This design was run with a modified .lib file in place of the original IHP SG13G2 PDK's. Gate delays, capacitances and power were changed (see the excerpt below), so these are not the results of the original IHP SG13G2. The PDK's .lef, .gds and wire RC files are unchanged.

## config.mk

```make
export PLATFORM = ihp-sg13g2
export DESIGN_NAME = shift_rotate_unit
export DESIGN_NICKNAME = d
export VERILOG_FILES = /design/src/rtl/shift_rotate_pkg.sv /design/src/rtl/shift_rotate_step.sv /design/src/rtl/shift_rotate_unit.sv
export SDC_FILE = /design/constraint.sdc
export NUM_CORES = 1
export LEC_CHECK = 0
export ABC_AREA = 1
export BUFFER_PORTS_ARGS = -buffer_cell sg13g2_buf_1
export CORE_MARGIN = 18
export CORE_UTILIZATION = 48
export CTS_CLUSTER_SIZE = 7
export DETAILED_ROUTE_END_ITERATION = 7
export LIB_FILES = /design/modified/sg13g2_stdcell_typ_1p20V_25C.lib
export PLACE_DENSITY = 0.73
export SYNTH_ARGS = -nofsm -noshare
export SYNTH_HDL_FRONTEND = slang
export SYNTH_SLANG_ARGS = --single-unit
```

## constraint.sdc

```tcl
create_clock -name clk -period 1.7 [get_ports clk]
set_input_delay 0.085 -clock clk [delete_from_list [all_inputs] [get_ports clk]]
set_output_delay 0.085 -clock clk [all_outputs]
set_load 0.005 [all_outputs]
```

## src/rtl/shift_rotate_pkg.sv

```systemverilog
// Shared encodings for the multi-cycle shift/rotate unit.
// SHIFT_ROTATE_CARRY_EN enables the RCL/RCR carry-rotate ops; otherwise they decode as reserved.
package shift_rotate_pkg;

  localparam logic [2:0] OP_SHL  = 3'b000;
  localparam logic [2:0] OP_SHR  = 3'b001;
  localparam logic [2:0] OP_ASR  = 3'b010;
  localparam logic [2:0] OP_ROL  = 3'b011;
  localparam logic [2:0] OP_ROR  = 3'b100;
  localparam logic [2:0] OP_RCL  = 3'b101;
  localparam logic [2:0] OP_RCR  = 3'b110;
  localparam logic [2:0] OP_RSVD = 3'b111;

  typedef enum logic [1:0] {ST_IDLE, ST_SHIFT, ST_DONE} state_e;

  // Reserved ops pass data through in one cycle with carry cleared.
  function automatic logic op_is_rsvd(input logic [2:0] op);
`ifdef SHIFT_ROTATE_CARRY_EN
    return (op == OP_RSVD);
`else
    return (op == OP_RSVD) || (op == OP_RCL) || (op == OP_RCR);
`endif
  endfunction

endpackage

```

## src/rtl/shift_rotate_step.sv

```systemverilog
// Combinational single-position shift/rotate step: (op, d, c) -> (d_nxt, c_nxt).
// Carry-rotate cases exist only with SHIFT_ROTATE_CARRY_EN.
module shift_rotate_step #(
  parameter int WIDTH = 8
) (
  input  logic [2:0]       op,
  input  logic [WIDTH-1:0] d,
  input  logic             c,
  output logic [WIDTH-1:0] d_nxt,
  output logic             c_nxt
);
  import shift_rotate_pkg::*;

  always_comb begin
    d_nxt = d;
    c_nxt = c;
    case (op)
      OP_SHL: begin d_nxt = {d[WIDTH-2:0], 1'b0};     c_nxt = d[WIDTH-1]; end
      OP_SHR: begin d_nxt = {1'b0, d[WIDTH-1:1]};     c_nxt = d[0];       end
      OP_ASR: begin d_nxt = {d[WIDTH-1], d[WIDTH-1:1]}; c_nxt = d[0];     end
      OP_ROL: begin d_nxt = {d[WIDTH-2:0], d[WIDTH-1]}; c_nxt = d[WIDTH-1]; end
      OP_ROR: begin d_nxt = {d[0], d[WIDTH-1:1]};     c_nxt = d[0];       end
`ifdef SHIFT_ROTATE_CARRY_EN
      OP_RCL: {c_nxt, d_nxt} = {d, c};
      OP_RCR: {d_nxt, c_nxt} = {c, d};
`endif
      default: ;
    endcase
  end

endmodule

```

## src/rtl/shift_rotate_unit.sv

```systemverilog
// Multi-cycle WIDTH-bit shifter/rotator, one bit position per clock, valid/ready on both sides.
// SHIFT_ROTATE_CARRY_EN enables RCL/RCR; without it they pass through like the reserved op.
module shift_rotate_unit #(
  parameter  int WIDTH = 8,
  localparam int AMT_W = $clog2(WIDTH)
) (
  input  logic             clk,
  input  logic             reset,
  input  logic             in_valid,
  output logic             in_ready,
  input  logic [2:0]       op,
  input  logic [AMT_W-1:0] amount,
  input  logic [WIDTH-1:0] data_in,
  input  logic             carry_in,
  output logic             out_valid,
  input  logic             out_ready,
  output logic [WIDTH-1:0] data_out,
  output logic             carry_out,
  output logic             zero
);
  import shift_rotate_pkg::*;

  state_e           state_q, state_d;
  logic [AMT_W-1:0] cnt_q, cnt_d;
  logic [2:0]       op_q, op_d;
  logic [WIDTH-1:0] work_q, work_d, step_d;
  logic             wc_q, wc_d, step_c;
  logic [WIDTH-1:0] data_out_q, data_out_d;
  logic             carry_out_q, carry_out_d;
  logic             zero_q, zero_d;
  logic             in_ready_q, in_ready_d;
  logic             out_valid_q, out_valid_d;
  logic             rsvd;

  shift_rotate_step #(.WIDTH(WIDTH)) u_step (
    .op    (op_q),
    .d     (work_q),
    .c     (wc_q),
    .d_nxt (step_d),
    .c_nxt (step_c)
  );

  assign rsvd = op_is_rsvd(op);

  // Result registers are written only on entry to DONE, so outputs never move mid-shift.
  always_comb begin
    state_d     = state_q;
    cnt_d       = cnt_q;
    op_d        = op_q;
    work_d      = work_q;
    wc_d        = wc_q;
    data_out_d  = data_out_q;
    carry_out_d = carry_out_q;
    zero_d      = zero_q;
    case (state_q)
      ST_IDLE: begin
        if (in_valid) begin
          op_d   = op;
          work_d = data_in;
          wc_d   = carry_in;
          cnt_d  = amount;
          if (rsvd || (amount == '0)) begin
            state_d     = ST_DONE;
            cnt_d       = '0;
            data_out_d  = data_in;
            carry_out_d = rsvd ? 1'b0 : carry_in;
            zero_d      = (data_in == '0);
          end else begin
            state_d = ST_SHIFT;
          end
        end
      end
      ST_SHIFT: begin
        work_d = step_d;
        wc_d   = step_c;
        cnt_d  = cnt_q - AMT_W'(1);
        if (cnt_q == AMT_W'(1)) begin
          state_d     = ST_DONE;
          data_out_d  = step_d;
          carry_out_d = step_c;
          zero_d      = (step_d == '0);
        end
      end
      ST_DONE: begin
        if (out_ready) state_d = ST_IDLE;
      end
      default: state_d = ST_IDLE;
    endcase
    in_ready_d  = (state_d == ST_IDLE);
    out_valid_d = (state_d == ST_DONE);
  end

  always_ff @(posedge clk) begin
    if (reset) begin
      state_q     <= ST_IDLE;
      cnt_q       <= '0;
      op_q        <= OP_SHL;
      work_q      <= '0;
      wc_q        <= 1'b0;
      data_out_q  <= '0;
      carry_out_q <= 1'b0;
      zero_q      <= 1'b1;
      in_ready_q  <= 1'b1;
      out_valid_q <= 1'b0;
    end else begin
      state_q     <= state_d;
      cnt_q       <= cnt_d;
      op_q        <= op_d;
      work_q      <= work_d;
      wc_q        <= wc_d;
      data_out_q  <= data_out_d;
      carry_out_q <= carry_out_d;
      zero_q      <= zero_d;
      in_ready_q  <= in_ready_d;
      out_valid_q <= out_valid_d;
    end
  end

  assign in_ready  = in_ready_q;
  assign out_valid = out_valid_q;
  assign data_out  = data_out_q;
  assign carry_out = carry_out_q;
  assign zero      = zero_q;

endmodule
```

## ihp-sg13g2_excerpts/config.mk

```make
# Excerpt of ihp-sg13g2/config.mk
# A value set with ?= is a default, which the design's own settings replace.
export DONT_USE_CELLS += \
sg13g2_lgcp_1 \
sg13g2_sighold \
sg13g2_slgcp_1 \
sg13g2_dfrbp_2
export MIN_ROUTING_LAYER    ?= Metal2
export MAX_ROUTING_LAYER    ?= Metal5
```

## ihp-sg13g2_excerpts/tech.lef

```lef
# Excerpt of ihp-sg13g2/lef/sg13g2_tech.lef
LAYER Metal2
  TYPE ROUTING ;
  DIRECTION VERTICAL ;
  PITCH 0.48 ;
  WIDTH 0.20 ;
END Metal2
LAYER Metal3
  TYPE ROUTING ;
  DIRECTION HORIZONTAL ;
  PITCH 0.42 ;
  WIDTH 0.20 ;
END Metal3
LAYER Metal4
  TYPE ROUTING ;
  DIRECTION VERTICAL ;
  PITCH 0.48 ;
  WIDTH 0.20 ;
END Metal4
LAYER Metal5
  TYPE ROUTING ;
  DIRECTION HORIZONTAL ;
  PITCH 0.42 ;
  WIDTH 0.20 ;
END Metal5
# Excerpt of ihp-sg13g2/lef/sg13g2_stdcell.lef
SITE CoreSite
  CLASS CORE ;
  SIZE 0.48 BY 3.78 ;
END CoreSite
```

## ihp-sg13g2_excerpts/setRC.tcl

```tcl
# Excerpt of ihp-sg13g2/setRC.tcl
# Resistance in kohm and capacitance in pF, per um of wire. Final timing uses extracted values instead.
set_layer_rc -layer Metal2 -resistance 2.53519E-03 -capacitance 1.69121E-04
set_layer_rc -layer Metal3 -resistance 1.54329E-03 -capacitance 1.82832E-04
set_layer_rc -layer Metal4 -resistance 6.31424E-04 -capacitance 1.66454E-04
set_layer_rc -layer Metal5 -resistance 6.84051E-04 -capacitance 8.57431E-05
set_wire_rc -signal -resistance 2.07259E-03 -capacitance 1.73072E-04
set_wire_rc -clock -resistance 2.48603E-03 -capacitance 1.44812E-04
```

## ihp-sg13g2_excerpts/modified/cells.lib

```liberty
/* modified .lib (not the original values) */
/* An excerpt, not the whole library; the values are the modified ones that the flow read. It holds,
   for a selection of cell families, the type with the most instances after synthesis of run 1. Some
   cells of the worst setup path after synthesis of run 1 are included. Some of that path's arcs
   have their delay table, with only the index points near the path's slews and loads. The other
   tables are samples, cut to their first index points. Other cells, attributes and tables are
   omitted. */
/* /design/modified/sg13g2_stdcell_typ_1p20V_25C.lib (modified) */
library (sg13g2_stdcell_typ_1p20V_25C) {
  delay_model : table_lookup;
  capacitive_load_unit (1,pf);
  leakage_power_unit : "1pW";
  time_unit : "1ns";
  voltage_unit : "1V";
  input_threshold_pct_fall : 50;
  input_threshold_pct_rise : 50;
  nom_voltage : 1.2;
  output_threshold_pct_fall : 50;
  output_threshold_pct_rise : 50;
  slew_lower_threshold_pct_fall : 20;
  slew_lower_threshold_pct_rise : 20;
  slew_upper_threshold_pct_fall : 80;
  slew_upper_threshold_pct_rise : 80;
  power_lut_template (POWER_7x7ds1) {
    variable_1 : input_transition_time;
    variable_2 : total_output_net_capacitance;
  }
  lu_table_template (TIMING_DELAY_7x7ds1) {
    variable_1 : input_net_transition;
    variable_2 : total_output_net_capacitance;
  }
  power_lut_template (passive_POWER_7x1ds1) {
    variable_1 : input_transition_time;
  }
  cell (sg13g2_a21oi_1) {
    area : 9.072;
    cell_leakage_power : 53.8042;
    pin (Y) {
      direction : "output";
      function : "!((A1*A2)+B1)";
      timing () {
        related_pin : "A1";
        timing_sense : negative_unate;
        timing_type : combinational;
        cell_rise (TIMING_DELAY_7x7ds1) {
          index_1 ("0.0186, 0.0966");
          index_2 ("0.001, 0.0234");
          values ( \
            "0.0351826, 0.134027", \
            "0.0544859, 0.158371" \
          );
        }
      }
    }
    pin (A1) {
      direction : "input";
      capacitance : 0.00337559;
    }
    pin (A2) {
      direction : "input";
      capacitance : 0.00341543;
    }
    pin (B1) {
      direction : "input";
      capacitance : 0.00322368;
    }
  }
  cell (sg13g2_buf_1) {
    area : 7.2576;
    cell_leakage_power : 47.4363;
    pin (X) {
      direction : "output";
      function : "A";
    }
    pin (A) {
      direction : "input";
      capacitance : 0.00226339;
    }
  }
  cell (sg13g2_buf_8) {
    area : 23.5872;
    pin (X) {
      direction : "output";
      function : "A";
      timing () {
        related_pin : "A";
        timing_sense : positive_unate;
        timing_type : combinational;
        cell_rise (TIMING_DELAY_7x7ds1) {
          index_1 ("0.0186, 0.0966");
          index_2 ("0.001, 0.1872, 0.312");
          values ( \
            "0.0441376, 0.101682, 0.136337", \
            "0.074006, 0.132479, 0.167016" \
          );
        }
      }
    }
    pin (A) {
      direction : "input";
      capacitance : 0.00856578;
    }
  }
  cell (sg13g2_dfrbpq_1) {
    area : 48.9888;
    cell_leakage_power : 270.573;
    pin (Q) {
      direction : "output";
      function : "IQ";
      timing () {
        related_pin : "CLK";
        timing_sense : non_unate;
        timing_type : rising_edge;
        cell_rise (TIMING_DELAY_7x7ds1) {
          index_1 ("0.0186, 0.0966");
          index_2 ("0.001, 0.0234");
          values ( \
            "0.115671, 0.163951", \
            "0.143473, 0.192179" \
          );
        }
      }
    }
    pin (CLK) {
      direction : "input";
      capacitance : 0.00332362;
      internal_power () {
        rise_power (passive_POWER_7x1ds1) {
          index_1 ("0.0186, 0.0966, 0.174");
          values ( \
            "0.00762229, 0.00735574, 0.00737396" \
          );
        }
      }
    }
    pin (D) {
      direction : "input";
      capacitance : 0.00170354;
    }
    pin (RESET_B) {
      direction : "input";
      capacitance : 0.00610399;
    }
    ff (IQ,IQN) {
      clear : "RESET_B'";
      clocked_on : "CLK";
      next_state : "D";
    }
  }
  cell (sg13g2_inv_1) {
    area : 5.4432;
    cell_leakage_power : 52.9227;
    pin (Y) {
      direction : "output";
      function : "!(A)";
    }
    pin (A) {
      direction : "input";
      capacitance : 0.00275275;
    }
  }
  cell (sg13g2_inv_4) {
    area : 10.8864;
    pin (Y) {
      direction : "output";
      function : "!(A)";
      timing () {
        related_pin : "A";
        timing_sense : negative_unate;
        timing_type : combinational;
        cell_fall (TIMING_DELAY_7x7ds1) {
          index_1 ("0.0966, 0.174");
          index_2 ("0.001, 0.0936");
          values ( \
            "0.0297417, 0.10944", \
            "0.0371385, 0.141013" \
          );
        }
      }
    }
    pin (A) {
      direction : "input";
      capacitance : 0.0107723;
    }
  }
  cell (sg13g2_nand2_1) {
    area : 7.2576;
    cell_leakage_power : 38.1854;
    pin (Y) {
      direction : "output";
      function : "!(A*B)";
      internal_power () {
        related_pin : "B";
        rise_power (POWER_7x7ds1) {
          index_1 ("0.0186, 0.0966, 0.174");
          index_2 ("0.001, 0.0234, 0.039");
          values ( \
            "0.000978257, 0.00105225, 0.00103987", \
            "0.000901751, 0.000983979, 0.000986585", \
            "0.000960095, 0.000953052, 0.000971662" \
          );
        }
      }
    }
    pin (A) {
      direction : "input";
      capacitance : 0.00346312;
    }
    pin (B) {
      direction : "input";
      capacitance : 0.00357374;
    }
  }
  cell (sg13g2_nand2b_1) {
    area : 9.072;
    pin (Y) {
      direction : "output";
      function : "!(!A_N*B)";
      timing () {
        related_pin : "A_N";
        timing_sense : positive_unate;
        timing_type : combinational;
        cell_rise (TIMING_DELAY_7x7ds1) {
          index_1 ("0.0186, 0.0966");
          index_2 ("0.001, 0.0234");
          values ( \
            "0.030733, 0.0693622", \
            "0.0504102, 0.0893762" \
          );
        }
      }
    }
    pin (A_N) {
      direction : "input";
      capacitance : 0.00269062;
    }
    pin (B) {
      direction : "input";
      capacitance : 0.00363044;
    }
  }
  cell (sg13g2_nor2_1) {
    area : 7.2576;
    cell_leakage_power : 62.1926;
    pin (Y) {
      direction : "output";
      function : "!(A+B)";
      timing () {
        related_pin : "B";
        timing_sense : negative_unate;
        timing_type : combinational;
        cell_fall (TIMING_DELAY_7x7ds1) {
          index_1 ("0.0186, 0.0966, 0.174");
          index_2 ("0.001, 0.0234");
          values ( \
            "0.0138214, 0.0464566", \
            "0.0272138, 0.075462", \
            "0.0343625, 0.0971189" \
          );
        }
      }
      internal_power () {
        related_pin : "B";
        rise_power (POWER_7x7ds1) {
          index_1 ("0.0186, 0.0966, 0.174");
          index_2 ("0.001, 0.0234, 0.039");
          values ( \
            "0.00141704, 0.00168208, 0.00168367", \
            "0.00136412, 0.0015214, 0.00154393", \
            "0.00146187, 0.00150737, 0.00151945" \
          );
        }
      }
    }
    pin (A) {
      direction : "input";
      capacitance : 0.00304068;
    }
    pin (B) {
      direction : "input";
      capacitance : 0.00291906;
    }
  }
  cell (sg13g2_o21ai_1) {
    area : 9.072;
    cell_leakage_power : 58.2544;
    pin (Y) {
      direction : "output";
      function : "!((A1+A2)*B1)";
      timing () {
        related_pin : "A1";
        timing_sense : negative_unate;
        timing_type : combinational;
        cell_rise (TIMING_DELAY_7x7ds1) {
          index_1 ("0.0186, 0.0966");
          index_2 ("0.001, 0.0234, 0.039");
          values ( \
            "0.0614942, 0.205737, 0.304505", \
            "0.0877204, 0.235549, 0.334578" \
          );
        }
      }
    }
    pin (A1) {
      direction : "input";
      capacitance : 0.00316926;
    }
    pin (A2) {
      direction : "input";
      capacitance : 0.00314016;
    }
    pin (B1) {
      direction : "input";
      capacitance : 0.00301705;
    }
  }
  cell (sg13g2_tiehi) {
    area : 7.2576;
    cell_leakage_power : 30.1944;
    pin (L_HI) {
      direction : "output";
      function : "1";
    }
  }
  cell (sg13g2_xnor2_1) {
    area : 14.5152;
    cell_leakage_power : 99.3312;
    pin (Y) {
      direction : "output";
      function : "!(A^B)";
      timing () {
        related_pin : "A";
        timing_sense : non_unate;
        timing_type : combinational;
        cell_rise (TIMING_DELAY_7x7ds1) {
          index_1 ("0.0186, 0.0966");
          index_2 ("0.001, 0.0234");
          values ( \
            "0.0315497, 0.108121", \
            "0.0475239, 0.126778" \
          );
        }
      }
    }
    pin (A) {
      direction : "input";
      capacitance : 0.00685858;
    }
    pin (B) {
      direction : "input";
      capacitance : 0.00620774;
    }
  }
}
```

The following results are with the modified .lib, not the original.
# Yosys cells after proc, flatten, opt, wreduce, memory -nomap -nowiden

Index checks and enable logic that the tools add are counted.

Add/subtract/negate cells: 1
Muxes and demuxes: 27
Reduce and logical (&&, ||, !) cells: 15
Equality and inequality tests: 14

Operators by type and width:

| cell                                                                  | number |
|---|---|
| 8-bit one-hot mux with 5 select lines                                 | 1 |
| 8-bit two-way mux                                                     | 4 |
| 8-bit one-hot mux with 2 select lines                                 | 2 |
| 8-bit logical NOT                                                     | 2 |
| 3-bit equality test, second input constant                            | 4 |
| 1-bit two-way mux                                                     | 8 |
| 2-bit two-way mux                                                     | 4 |
| 1-bit one-hot mux with 2 select lines                                 | 4 |
| 3-bit by 1-bit equality test with 1-bit output, second input constant | 2 |
| 3-bit by 2-bit equality test with 1-bit output, second input constant | 2 |
| 3-bit logical NOT                                                     | 2 |
| 3-bit two-way mux                                                     | 2 |
| 2-bit inequality test, second input constant                          | 3 |
| 2-bit one-hot mux with 3 select lines                                 | 1 |
| 3-bit one-hot mux with 2 select lines                                 | 1 |
| 2-bit equality test, second input constant                            | 2 |
| 2-bit logical NOT                                                     | 2 |
| 2-bit AND reduction                                                   | 2 |
| 4-bit AND reduction                                                   | 1 |
| 1-bit logical OR                                                      | 3 |
| 3-bit OR reduction                                                    | 1 |
| 3-bit by 1-bit subtractor with 3-bit output, second input constant    | 1 |
| 2-bit by 1-bit equality test with 1-bit output, second input constant | 1 |
| 2-bit nonzero test                                                    | 1 |
| 2-bit OR reduction                                                    | 1 |

Register bits: 29
Word-level logic and storage cells: 67
Output and inout port bits: 12
Input port bits: 19

# Logic depth before layout (Yosys ltp)

Gate-level depths: netlist of run 1.

Word-level depth: 8
Mapped depth: 12
Mapped depth without buffers: 12

# Hierarchy

Synthesis of run 1 repeated with hierarchy kept, for this count alone.

Cells, all modules: 261
Area total of the unflattened synthesis: 3309.5 µm²

Modules (own cells, without submodules):

| module            | seq. area each (µm²) | instances | area an instance (µm²) | cells each |
|---|---|---|---|---|
| shift_rotate_unit | 1371.7               | 1         | 2794.2                 | 202 |
| shift_rotate_step | 0.0                  | 1         | 515.3                  | 59 |

# Worst setup path before layout of run 1

OpenSTA, ideal clock, no wires.

Path kind: register -> register
Start point: reg state_q[0]
End point: reg carry_out_q (netlist: carry_out)
Arrival: 614 ps
Path buffers: 1
Required time: 1611 ps
Clock period less this slack: 703 ps
Path slack: 997 ps
Cell stages (with the launch flop): 10
Setup time: 89 ps
Path through: dfrbpq_1 -> inv_2 -> nor2_2 -> inv_4 -> nor2_2 -> nand2b_1 -> nor2b_2 -> buf_8 -> nor2_1 -> nor3_2

Word-level cells in the longest chain between the ends: 3
Elaborated cells on any way between the ends: 8
Those cells by class: eq/ne: 4; mux: 1; reduce/logical: 3

RTL lines:

| element                                                                                    | RTL line                 | text |
|---|---|---|
| start, declared                                                                            | shift_rotate_unit.sv:23  | `state_e state_q, state_d;` |
| start signal, assigned                                                                     | shift_rotate_unit.sv:106 | `state_q <= state_d;` |
| 2-bit by 1-bit equality test with 1-bit output / 2-bit logical NOT (equally long branches) | shift_rotate_unit.sv:55  | `case (state_q)` |
| 2-bit inequality test (no source line) / 2-bit nonzero test (equally long branches)        | --                       |  |
| 4-bit AND reduction (no source line)                                                       | --                       |  |
| end signal, assigned                                                                       | shift_rotate_unit.sv:112 | `carry_out_q <= carry_out_d;` |
| end, declared                                                                              | shift_rotate_unit.sv:29  | `logic carry_out_q, carry_out_d;` |

Parallel ways exist; a longest one is shown, timed or not.
A chain may end at the register's enable or synchronous reset.

# Worst setup path in the final report of run 1

Start point: reg state_q[0]
End point: reg data_out_q[4] (netlist: data_out[4])

Word-level cells in the longest chain between the ends: 3
Elaborated cells on any way between the ends: 8
Those cells by class: eq/ne: 4; mux: 1; reduce/logical: 3

RTL lines:

| element                                                                                    | RTL line                 | text |
|---|---|---|
| 2-bit by 1-bit equality test with 1-bit output / 2-bit logical NOT (equally long branches) | shift_rotate_unit.sv:55  |  |
| 2-bit inequality test (no source line) / 2-bit nonzero test (equally long branches)        | --                       |  |
| 4-bit AND reduction (no source line)                                                       | --                       |  |
| end signal, assigned                                                                       | shift_rotate_unit.sv:111 | `data_out_q <= data_out_d;` |
| end, declared                                                                              | shift_rotate_unit.sv:28  | `logic [WIDTH-1:0] data_out_q, data_out_d;` |

Parallel ways exist; a longest one is shown, timed or not.

# Use of the excerpt's cells after synthesis of run 1

Instances and area:

| library cell                  | number | total area (µm²) |
|---|---|---|
| nor2_1                        | 59     | 428.2 |
| nand2_1                       | 35     | 254.0 |
| dfrbpq_1                      | 28     | 1371.7 |
| inv_1                         | 19     | 103.4 |
| a21oi_1                       | 12     | 108.9 |
| o21ai_1                       | 7      | 63.5 |
| buf_1                         | 4      | 29.0 |
| buf_8                         | 2      | 47.2 |
| inv_4                         | 2      | 21.8 |
| xnor2_1                       | 1      | 14.5 |
| nand2b_1                      | 1      | 9.1 |
| tiehi                         | 1      | 7.3 |
| types not in the excerpt (14) | 66     | 742.1 |
| all cells                     | 237    | 3200.6 |

# Cell delays on the worst setup path before layout of run 1

OpenSTA, ideal clock, no wires.

Path kind: register -> register
Clock arrival at the launching flip-flop: 0.0000 ns

Arc by arc:

| library cell | arc    | edges      | input transition (ns) | load (pF) | arc delay (ns) | arrival at the output (ns) |
|---|---|---|---|---|---|---|
| dfrbpq_1     | CLK->Q | rise->rise | 0.0000                | 0.0173    | 0.1440         | 0.1440 |
| inv_2        | A->Y   | rise->fall | 0.0589                | 0.0088    | 0.0352         | 0.1792 |
| nor2_2       | B->Y   | fall->rise | 0.0247                | 0.0356    | 0.0868         | 0.2660 |
| inv_4        | A->Y   | rise->fall | 0.1030                | 0.0276    | 0.0538         | 0.3199 |
| nor2_2       | A->Y   | fall->rise | 0.0381                | 0.0057    | 0.0376         | 0.3574 |
| nand2b_1     | A_N->Y | rise->rise | 0.0308                | 0.0027    | 0.0368         | 0.3942 |
| nor2b_2      | B_N->Y | rise->rise | 0.0185                | 0.0197    | 0.0842         | 0.4785 |
| buf_8        | A->X   | rise->rise | 0.0625                | 0.0306    | 0.0702         | 0.5487 |
| nor2_1       | B->Y   | rise->fall | 0.0242                | 0.0058    | 0.0219         | 0.5706 |
| nor3_2       | B->Y   | fall->rise | 0.0196                | 0.0017    | 0.0429         | 0.6135 |

Arrival: 0.6135 ns
Required time: 1.6109 ns
Path slack: 0.9974 ns

The following results are with the modified .lib, not the original.
==> results of run 1 <==
## registers in the layout (all words and copies together), names as in the netlist
| register | count |
|---|---|
| carry_out | 1 |
| cnt_q | 3 |
| data_out | 8 |
| in_ready | 1 |
| op_q | 3 |
| state_q | 2 |
| wc_q | 1 |
| work_q | 8 |
| zero | 1 |
## metal layers
layer / part of all wire [%] / up-vias / wire [microns] / global-route usage (%)
Metal5: 0 / - / 0 / 0
Metal4: 2.7 / 0 / 152 / 0
Metal3: 44 / 22 / 2480 / 9.63
Metal2: 53 / 672 / 3020 / 15.5
Metal1: - / 896 / - / -
## worst reg2reg max path: stages, from the launching register on
cell      delay (ps)
dfrbpq_1         170
inv_2             40
nor2_2            90
inv_4             70
nor2_2            40
nand2b_1          40
nor2b_2          100
inv_4             40
buf_1            140
nor3_2            80
nor3_2            30
## cells in the mapped netlist
library cell  instances
a22oi_1               1
o21ai_1               7
tiehi                 1
nand3_1               3
buf_8                 2
xor2_1                1
nor3_2               15
inv_4                 2
xnor2_1               1
buf_1                 4
nor2_2                4
a21oi_1              12
nand2_2               1
nand2b_1              1
buf_2                 1
nand2_1              35
dfrbpq_1             28
nor2b_2               1
a221oi_1              2
nand3b_1              1
nor3_1               26
nor2b_1               6
nor2_1               59
inv_1                19
inv_2                 2
nor4_1                2
## cell families (layout without fill, tap and decap cells)
kind of cell / Yosys count / count (layout) / synth area share [%]
buf+inv: 30 / 71 / 7.03
flops: 28 / 28 / 42.9
compound gates: 22 / 22 / 6.63
other cells: 1 / 28 / 0.227
simple gates: 154 / 154 / 42.3
xor+xnor: 2 / 2 / 0.907
## final cells by class
type	instances	area [sq um]
Clock buffer	5	72.6
Inverter	23	140
Multi-Input combinational cell	178	1600
Tie cell	28	203
Timing Repair Buffer	43	312
Sequential cell	28	1370
Fill cell	384	2740
## path summary, 6_finish.rpt
path / startpoint / to
worst max-delay path: state_q[0] / data_out[4]
worst max register to register: state_q[0] / data_out[4]
worst min-delay path: op[0] / op_q[0]
worst min register to register: cnt_q[2] / cnt_q[2]
## stage by stage
step           hold slack, ps  power [uW]  std cells
2_1_floorplan             129         927        264
3_3_place_gp              204        1000        300
3_5_place_dp              207        1010        300
4_1_cts                  58.6        1260        305
5_1_grt                  54.6        1340        305
6_report                 64.0        1250        305
## power breakdown
part / internal [uW] / switching, uW
logic: 84.4 / 200
registers: 679 / 37.4
clock network: 96.5 / 152
==> results.cfg, run 1 <==
[status]
run_status = complete, no violations

[sta]
slew_headroom_pct = 91.8
max_freq_ghz = 1.09
layout_setup_ws_ps = 778
finalClockSkew_ps = 4.10
worst_pin_slew_ps = 206
fin_crit_ps = 922
slew_viol_final = 0
finalCritPeriodShare_pct = 54.2
finalHoldViolations = 0
setup_tns_ps = 0
setup_viol = 0
drv_fanout = 0
rsz0062_at_grt = false

[grt]
grt_pass1_vias = 1683
grt_pass1_wl_mm = 9.55
gr-total-overflow = 0
grt_max_degree = 9
grt_use_total_pct = 6.09
antenna_found_initial = 0

[setup_path]
worstRegToRegCells = 10
cp_top_family = simple AND/OR/NAND/NOR gates
end_kind = register
arrival_ps = 990
critPathSlowestCell = dfrbpq_1
timing.critical_path.depth = 10
r2r_slack_ps = 780
worst-setup-path-type = reg -> reg
crit_path_max_fanout = 8
path_buf_inv = 4
start_kind = register
path_cells = inv_2 -> nor2_2 -> inv_4 -> nor2_2 -> nand2b_1 -> nor2b_2 -> inv_4 -> buf_1 -> nor3_2 -> nor3_2
cpPeakStageDelay_ps = 170
crit_required_ps = 1770

[clocking]
cts_hold_buf = 0
root_buffer = buf_4
clockBufferDepth = 2
clk_pin_slew_ps = 40
clock_latency_ps = 160
cts-htree-levels = 2
numCtsBuffers = 5
clock_sinks = 28
cts_tree = done
cts_resized = 0
cts_setup_buffers = 0

[placement]
dp_slack_ps = 776
io_buffers = 30
post_dp_cell_area_sq_mm = 0.00362
hpwl_mm = 4.59
place_congestion = 0.485

[floorplanning]
rows = 21
dieHeight_microns = 118
die_x_microns = 118
core-area_sq_mm = 0.00644
initial_utilization_pct = 49.7
boundaryPins = 31
nWellTaps = 0
die_area_sq_mm = 0.0138

[finish]
fin_nets = 326
antennaDiodeCount = 0
final_core_util_pct = 57.4
final_cell_mix = nor2_1, buf_1, nand2_1
areaGrowthSynthToFinish_pct = 15.5
drive_above_1_share_pct = 9.84
final_common_cell = nor2_1
final_cell_area_sq_mm = 0.00370

[route]
drt_iter0_drc = 68
wl_mm = 5.66
antenna_left = 0
viasPerCell = 5.21
first_pass_iters = 4
vias = 1590
wl_per_cell_microns = 18.5
drcViolationCount = 0

[synth]
netlist_area_sq_mm = 0.00320
synth_cell_types = 26
yosysTopAreaCellShare_pct = 42.9
synth_area_per_cell_sq_um = 13.5
yosys.area.top_type = dfrbpq_1
synth_area_leaders = dfrbpq_1, nor2_1, nand2_1
yosys_register_bits = 28
ys_warn_count = 1
yosysSeqAreaShare_pct = 42.9
synthCells = 237

[min_path]
hold_depth = 3
hold_class = in -> reg

[power]
p_leak_uw = 0.0966
power.density_mw_per_mm2 = 338
ir_drop_uv = 2890

[run]
maxCapViolCount = 0
Power figures use the tool's default switching activity.
==> run 2, diff against run 1 <==
Settings changed: PLACE_DENSITY 0.73 to 0.76.
Clock period 1.7 ns to 0.8 ns, I/O delays scaled along.
The following results are with the modified .lib, not the original.
==> results.cfg, run 2 (same netlist as run 1, synthesis figures left out) <==
[setup_path]
worst-setup-path-type = reg -> reg
crit_required_ps = 870
crit_path_max_fanout = 6
end_kind = register
r2r-start = op_q[2]
start_kind = register
arrival_ps = 820
worstRegToRegCells = 12
r2r_slack_ps = 50
r2r_end = zero
cp-endpoint = zero
timing.critical_path.from = op_q[2]

[floorplanning]
dieHeight_microns = 118
nWellTaps = 0
initial_utilization_pct = 49.7
rows = 21
core-area_sq_mm = 0.00644
die_x_microns = 118
boundaryPins = 31
die_area_sq_mm = 0.0138

[clocking]
numCtsBuffers = 5
cts-htree-levels = 2
clock_latency_ps = 150
clock_sinks = 28
clk_pin_slew_ps = 40
root_buffer = buf_4
cts_tree = done
cts_hold_buf = 0
clockBufferDepth = 2

[route]
metal2_length_mm = 3.33
wl_metal4_microns = 118
vias = 1655
first_pass_iters = 4
viasPerCell = 5.24
wl_mm = 5.85
drcViolationCount = 0
wl_per_cell_microns = 18.5
dr_wl_metal3_mm = 2.41
drt_iter0_drc = 67
antenna_left = 0

[grt]
grt_use_total_pct = 6.23
gr-total-overflow = 0
grt_pass1_wl_mm = 9.84
antenna_found_initial = 0
grt_max_degree = 9
grt_pass1_vias = 1678

[sta]
drv_fanout = 0
setup_viol = 0
slew_headroom_pct = 92.8
fin_crit_ps = 746
worst_pin_slew_ps = 180
finalCritPeriodShare_pct = 93.3
finalHoldViolations = 0
max_freq_ghz = 1.34
finalClockSkew_ps = 2.40
slew_viol_final = 0
rsz0062_at_grt = true

[status]
run_status = complete, no violations

[power]
ir_drop_uv = 7130
power.density_mw_per_mm2 = 705
p_leak_uw = 0.0921

[finish]
antennaDiodeCount = 0
final_cell_area_sq_mm = 0.00383
final_cell_mix = nor2_1, buf_1, nand2_1
final_common_cell = nor2_1
areaGrowthSynthToFinish_pct = 19.7
final_core_util_pct = 59.5
fill_cells = 380
fin_nets = 337
drive_above_1_share_pct = 13.6

[placement]
hpwl_mm = 4.81
post_dp_cell_area_sq_mm = 0.00369
io_buffers = 30
place_congestion = 0.482

[min_path]
hold_class = in -> reg
hp-start = op[1]

[run]
maxCapViolCount = 0
-- run 2: cell types whose count changed in the layout (fill, tap and decap cells not counted), sizes merged --
cell / before / now
buf: 48 / 59
-- run 2: how the worst min path moves through the flow --
| stage | endpoint | slack, ps | depth (start not counted) |
|---|---|---|---|
| 5_1_grt | op_q[1] | 10 | 3 |
| 3_3_place_gp | op_q[0] | 180 | 3 |
| 4_1_cts | op_q[1] | 20 | 3 |
| 6_report | op_q[1] | 20 | 3 |
| 2_1_floorplan | state_q[1] | 80 | 1 |
| 3_5_place_dp | op_q[1] | 180 | 3 |
-- run 2: metrics by stage --
stage	cells	worst slack, ps	hold slack [ps]	total power, uW	TNS (ps)
after global placement	305	30.3	176	2150	0
after CTS	310	10.2	18.4	2690	0
final	316	53.8	20.8	2700	0
after floorplan	264	97.4	84.0	1970	0
after global routing	316	-4.73	12.5	2890	-4.73
after detailed placement	305	-22.7	181	2170	-22.7
-- run 2: worst max-delay path, cell delays in order (launching register included) --
cell      delay [ps]
dfrbpq_2         150
inv_2             60
nand3_1           80
nand2_2           40
buf_2             80
nor3_1            30
nor2_1            70
nand2_1           40
nor2_1            50
nand2_1           30
nand2_1           20
nand2_1           30
nand2_1           20
-- run 2: per-layer routing --
layer / track usage (%) / share of wire [%]
Metal5: 0 / 0
Metal4: 0 / 2.0
Metal3: 9.24 / 41
Metal2: 16.6 / 57
-- run 2: final cells by class --
type | count | area (sq um) | area share (%)
clock buffers | 5 | 72.6 | 1.89
inverters | 23 | 142 | 3.69
multi-input cells | 178 | 1610 | 41.9
flip-flops and latches | 28 | 1380 | 36.0
tie cells | 28 | 203 | 5.31
repair buffers | 54 | 430 | 11.2
-- run 2: repair_timing --
item,4_1_cts,5_1_grt
endpoints found under the setup margin,1,15
hold endpoints to repair,0,0
pin swaps,0,2
cloned,0,0
setup buffers,0,6
resized for setup,1,7
-- run 2: power breakdown --
part / internal, uW / switching [uW] / total [uW]
Combinational: 216 / 447 / 663
Sequential: 1450 / 74.4 / 1520
Clock: 205 / 313 / 518
==> run 3, diff against run 2 <==
Settings changed: CORE_ASPECT_RATIO from default to 0.75, CORE_UTILIZATION 48 to 51, PLACE_DENSITY 0.76 to 0.8.
The following results are with the modified .lib, not the original.
==> results.cfg, run 3 (same netlist as run 1, synthesis figures left out) <==
[clocking]
clock_latency_ps = 160
cts_hold_buf = 0
clk_pin_slew_ps = 40
root_buffer = buf_4
clockBufferDepth = 2
cts_tree = done
numCtsBuffers = 5
clock_sinks = 28
cts-htree-levels = 2

[floorplanning]
die_x_microns = 127
nWellTaps = 0
core-area_sq_mm = 0.00586
rows = 17
dieHeight_microns = 105
initial_utilization_pct = 54.6
boundaryPins = 31
die_area_sq_mm = 0.0133

[run]
maxCapViolCount = 0

[placement]
place_congestion = 0.495
post_dp_cell_area_sq_mm = 0.00370
dp_slack_ps = -16.8
io_buffers = 30
hpwl_mm = 4.91

[setup_path]
path_buf_inv = 3
cp_top_family = simple AND/OR/NAND/NOR gates
arrival_ps = 800
end_kind = register
crit_path_max_fanout = 8
cp_common_cell = nor3_2
crit_required_ps = 860
cpPeakStageDelay_ps = 140
path_cells = buf_1 -> nor3_2 -> inv_1 -> nand2b_1 -> nor2b_2 -> buf_2 -> nor2_1 -> nor3_2
start_kind = register
worst-setup-path-type = reg -> reg
critPathSlowestCell = dfrbpq_1

[route]
drt_iter0_drc = 113
drcViolationCount = 0
viasPerCell = 5.27
first_pass_iters = 4
vias = 1649
wl_per_cell_microns = 19.6
wl_mm = 6.13
antenna_left = 0

[sta]
whs_ps = 19.1
max_freq_ghz = 1.35
drv_fanout = 0
finalHoldViolations = 0
rsz0062_at_grt = true
setup_tns_ps = 0
slew_headroom_pct = 92.7
finalCritPeriodShare_pct = 92.8
worst_pin_slew_ps = 183
setup_viol = 0
slew_viol_final = 0
fin_crit_ps = 743
finalClockSkew_ps = 5.68
layout_setup_ws_ps = 57.5

[grt]
gr-total-overflow = 0
grt_use_total_pct = 6.70
grt_pass1_vias = 1696
antenna_found_initial = 0
grt_max_degree = 9
grt_pass1_wl_mm = 9.94

[finish]
fin_nets = 334
drive_above_1_share_pct = 14.7
seq_area_sq_mm = 0.00137
final_core_util_pct = 65.4
antennaDiodeCount = 0
final_cell_area_sq_mm = 0.00384
multi_input_area_sq_mm = 0.00162
final_cell_mix = nor2_1, buf_1, nand2_1
final_common_cell = nor2_1
fill_cells = 329
areaGrowthSynthToFinish_pct = 19.8

[power]
ir_drop_uv = 4580
p_leak_uw = 0.0751
power.density_mw_per_mm2 = 713

[status]
run_status = complete, no violations

[min_path]
hold_class = in -> reg
[run 3: per-layer routing]
layer	vias up	track usage (%)	wire length, microns
Metal1	915	-	-
Metal2	703	16.5	3180
Metal3	31	10.9	2840
Metal4	0	0	113
Metal5	-	0	0
[run 3: final timing paths]
path | from | end | slack (ps) | cells past startpoint
worst max-delay path | state_q[0] | data_out[7] | 60 | 8
worst min-delay path | op[2] | op_q[2] | 20 | 3
worst max register to register | state_q[0] | data_out[7] | 60 | 8
worst min register to register | cnt_q[2] | cnt_q[2] | 220 | 2
[run 3: tightest hold or removal path: cells and delay by family]
family / cells / cell delay, ps
AOI/OAI and AO/OA: 1 / 40
buffers and inverters: 2 / 70
[run 3: power by group]
part	internal [uW]	total [uW]	switching, uW
registers	1440	1520	80.3
clock network	205	527	322
logic	222	683	462
total	1870	2730	864
[run 3: layout make-up]
| type | count | share of cell area (%) |
|---|---|---|
| Inverter | 23 | 3.78 |
| Timing Repair Buffer | 51 | 10.9 |
| Tie cell | 28 | 5.30 |
| Sequential cell | 28 | 35.8 |
| Multi-Input combinational cell | 178 | 42.3 |
| Clock buffer | 5 | 1.89 |
[run 3: repair_timing]
item,CTS,global route
resized for setup,1,14
pin swaps,0,1
setup buffers,0,2
setup endpoints to repair,2,18
[run 3: stage by stage]
step,total power [uW],cells
2_1_floorplan,1970,264
4_1_cts,2720,311
3_3_place_gp,2160,306
6_report,2730,313
5_1_grt,2920,313
3_5_place_dp,2180,306
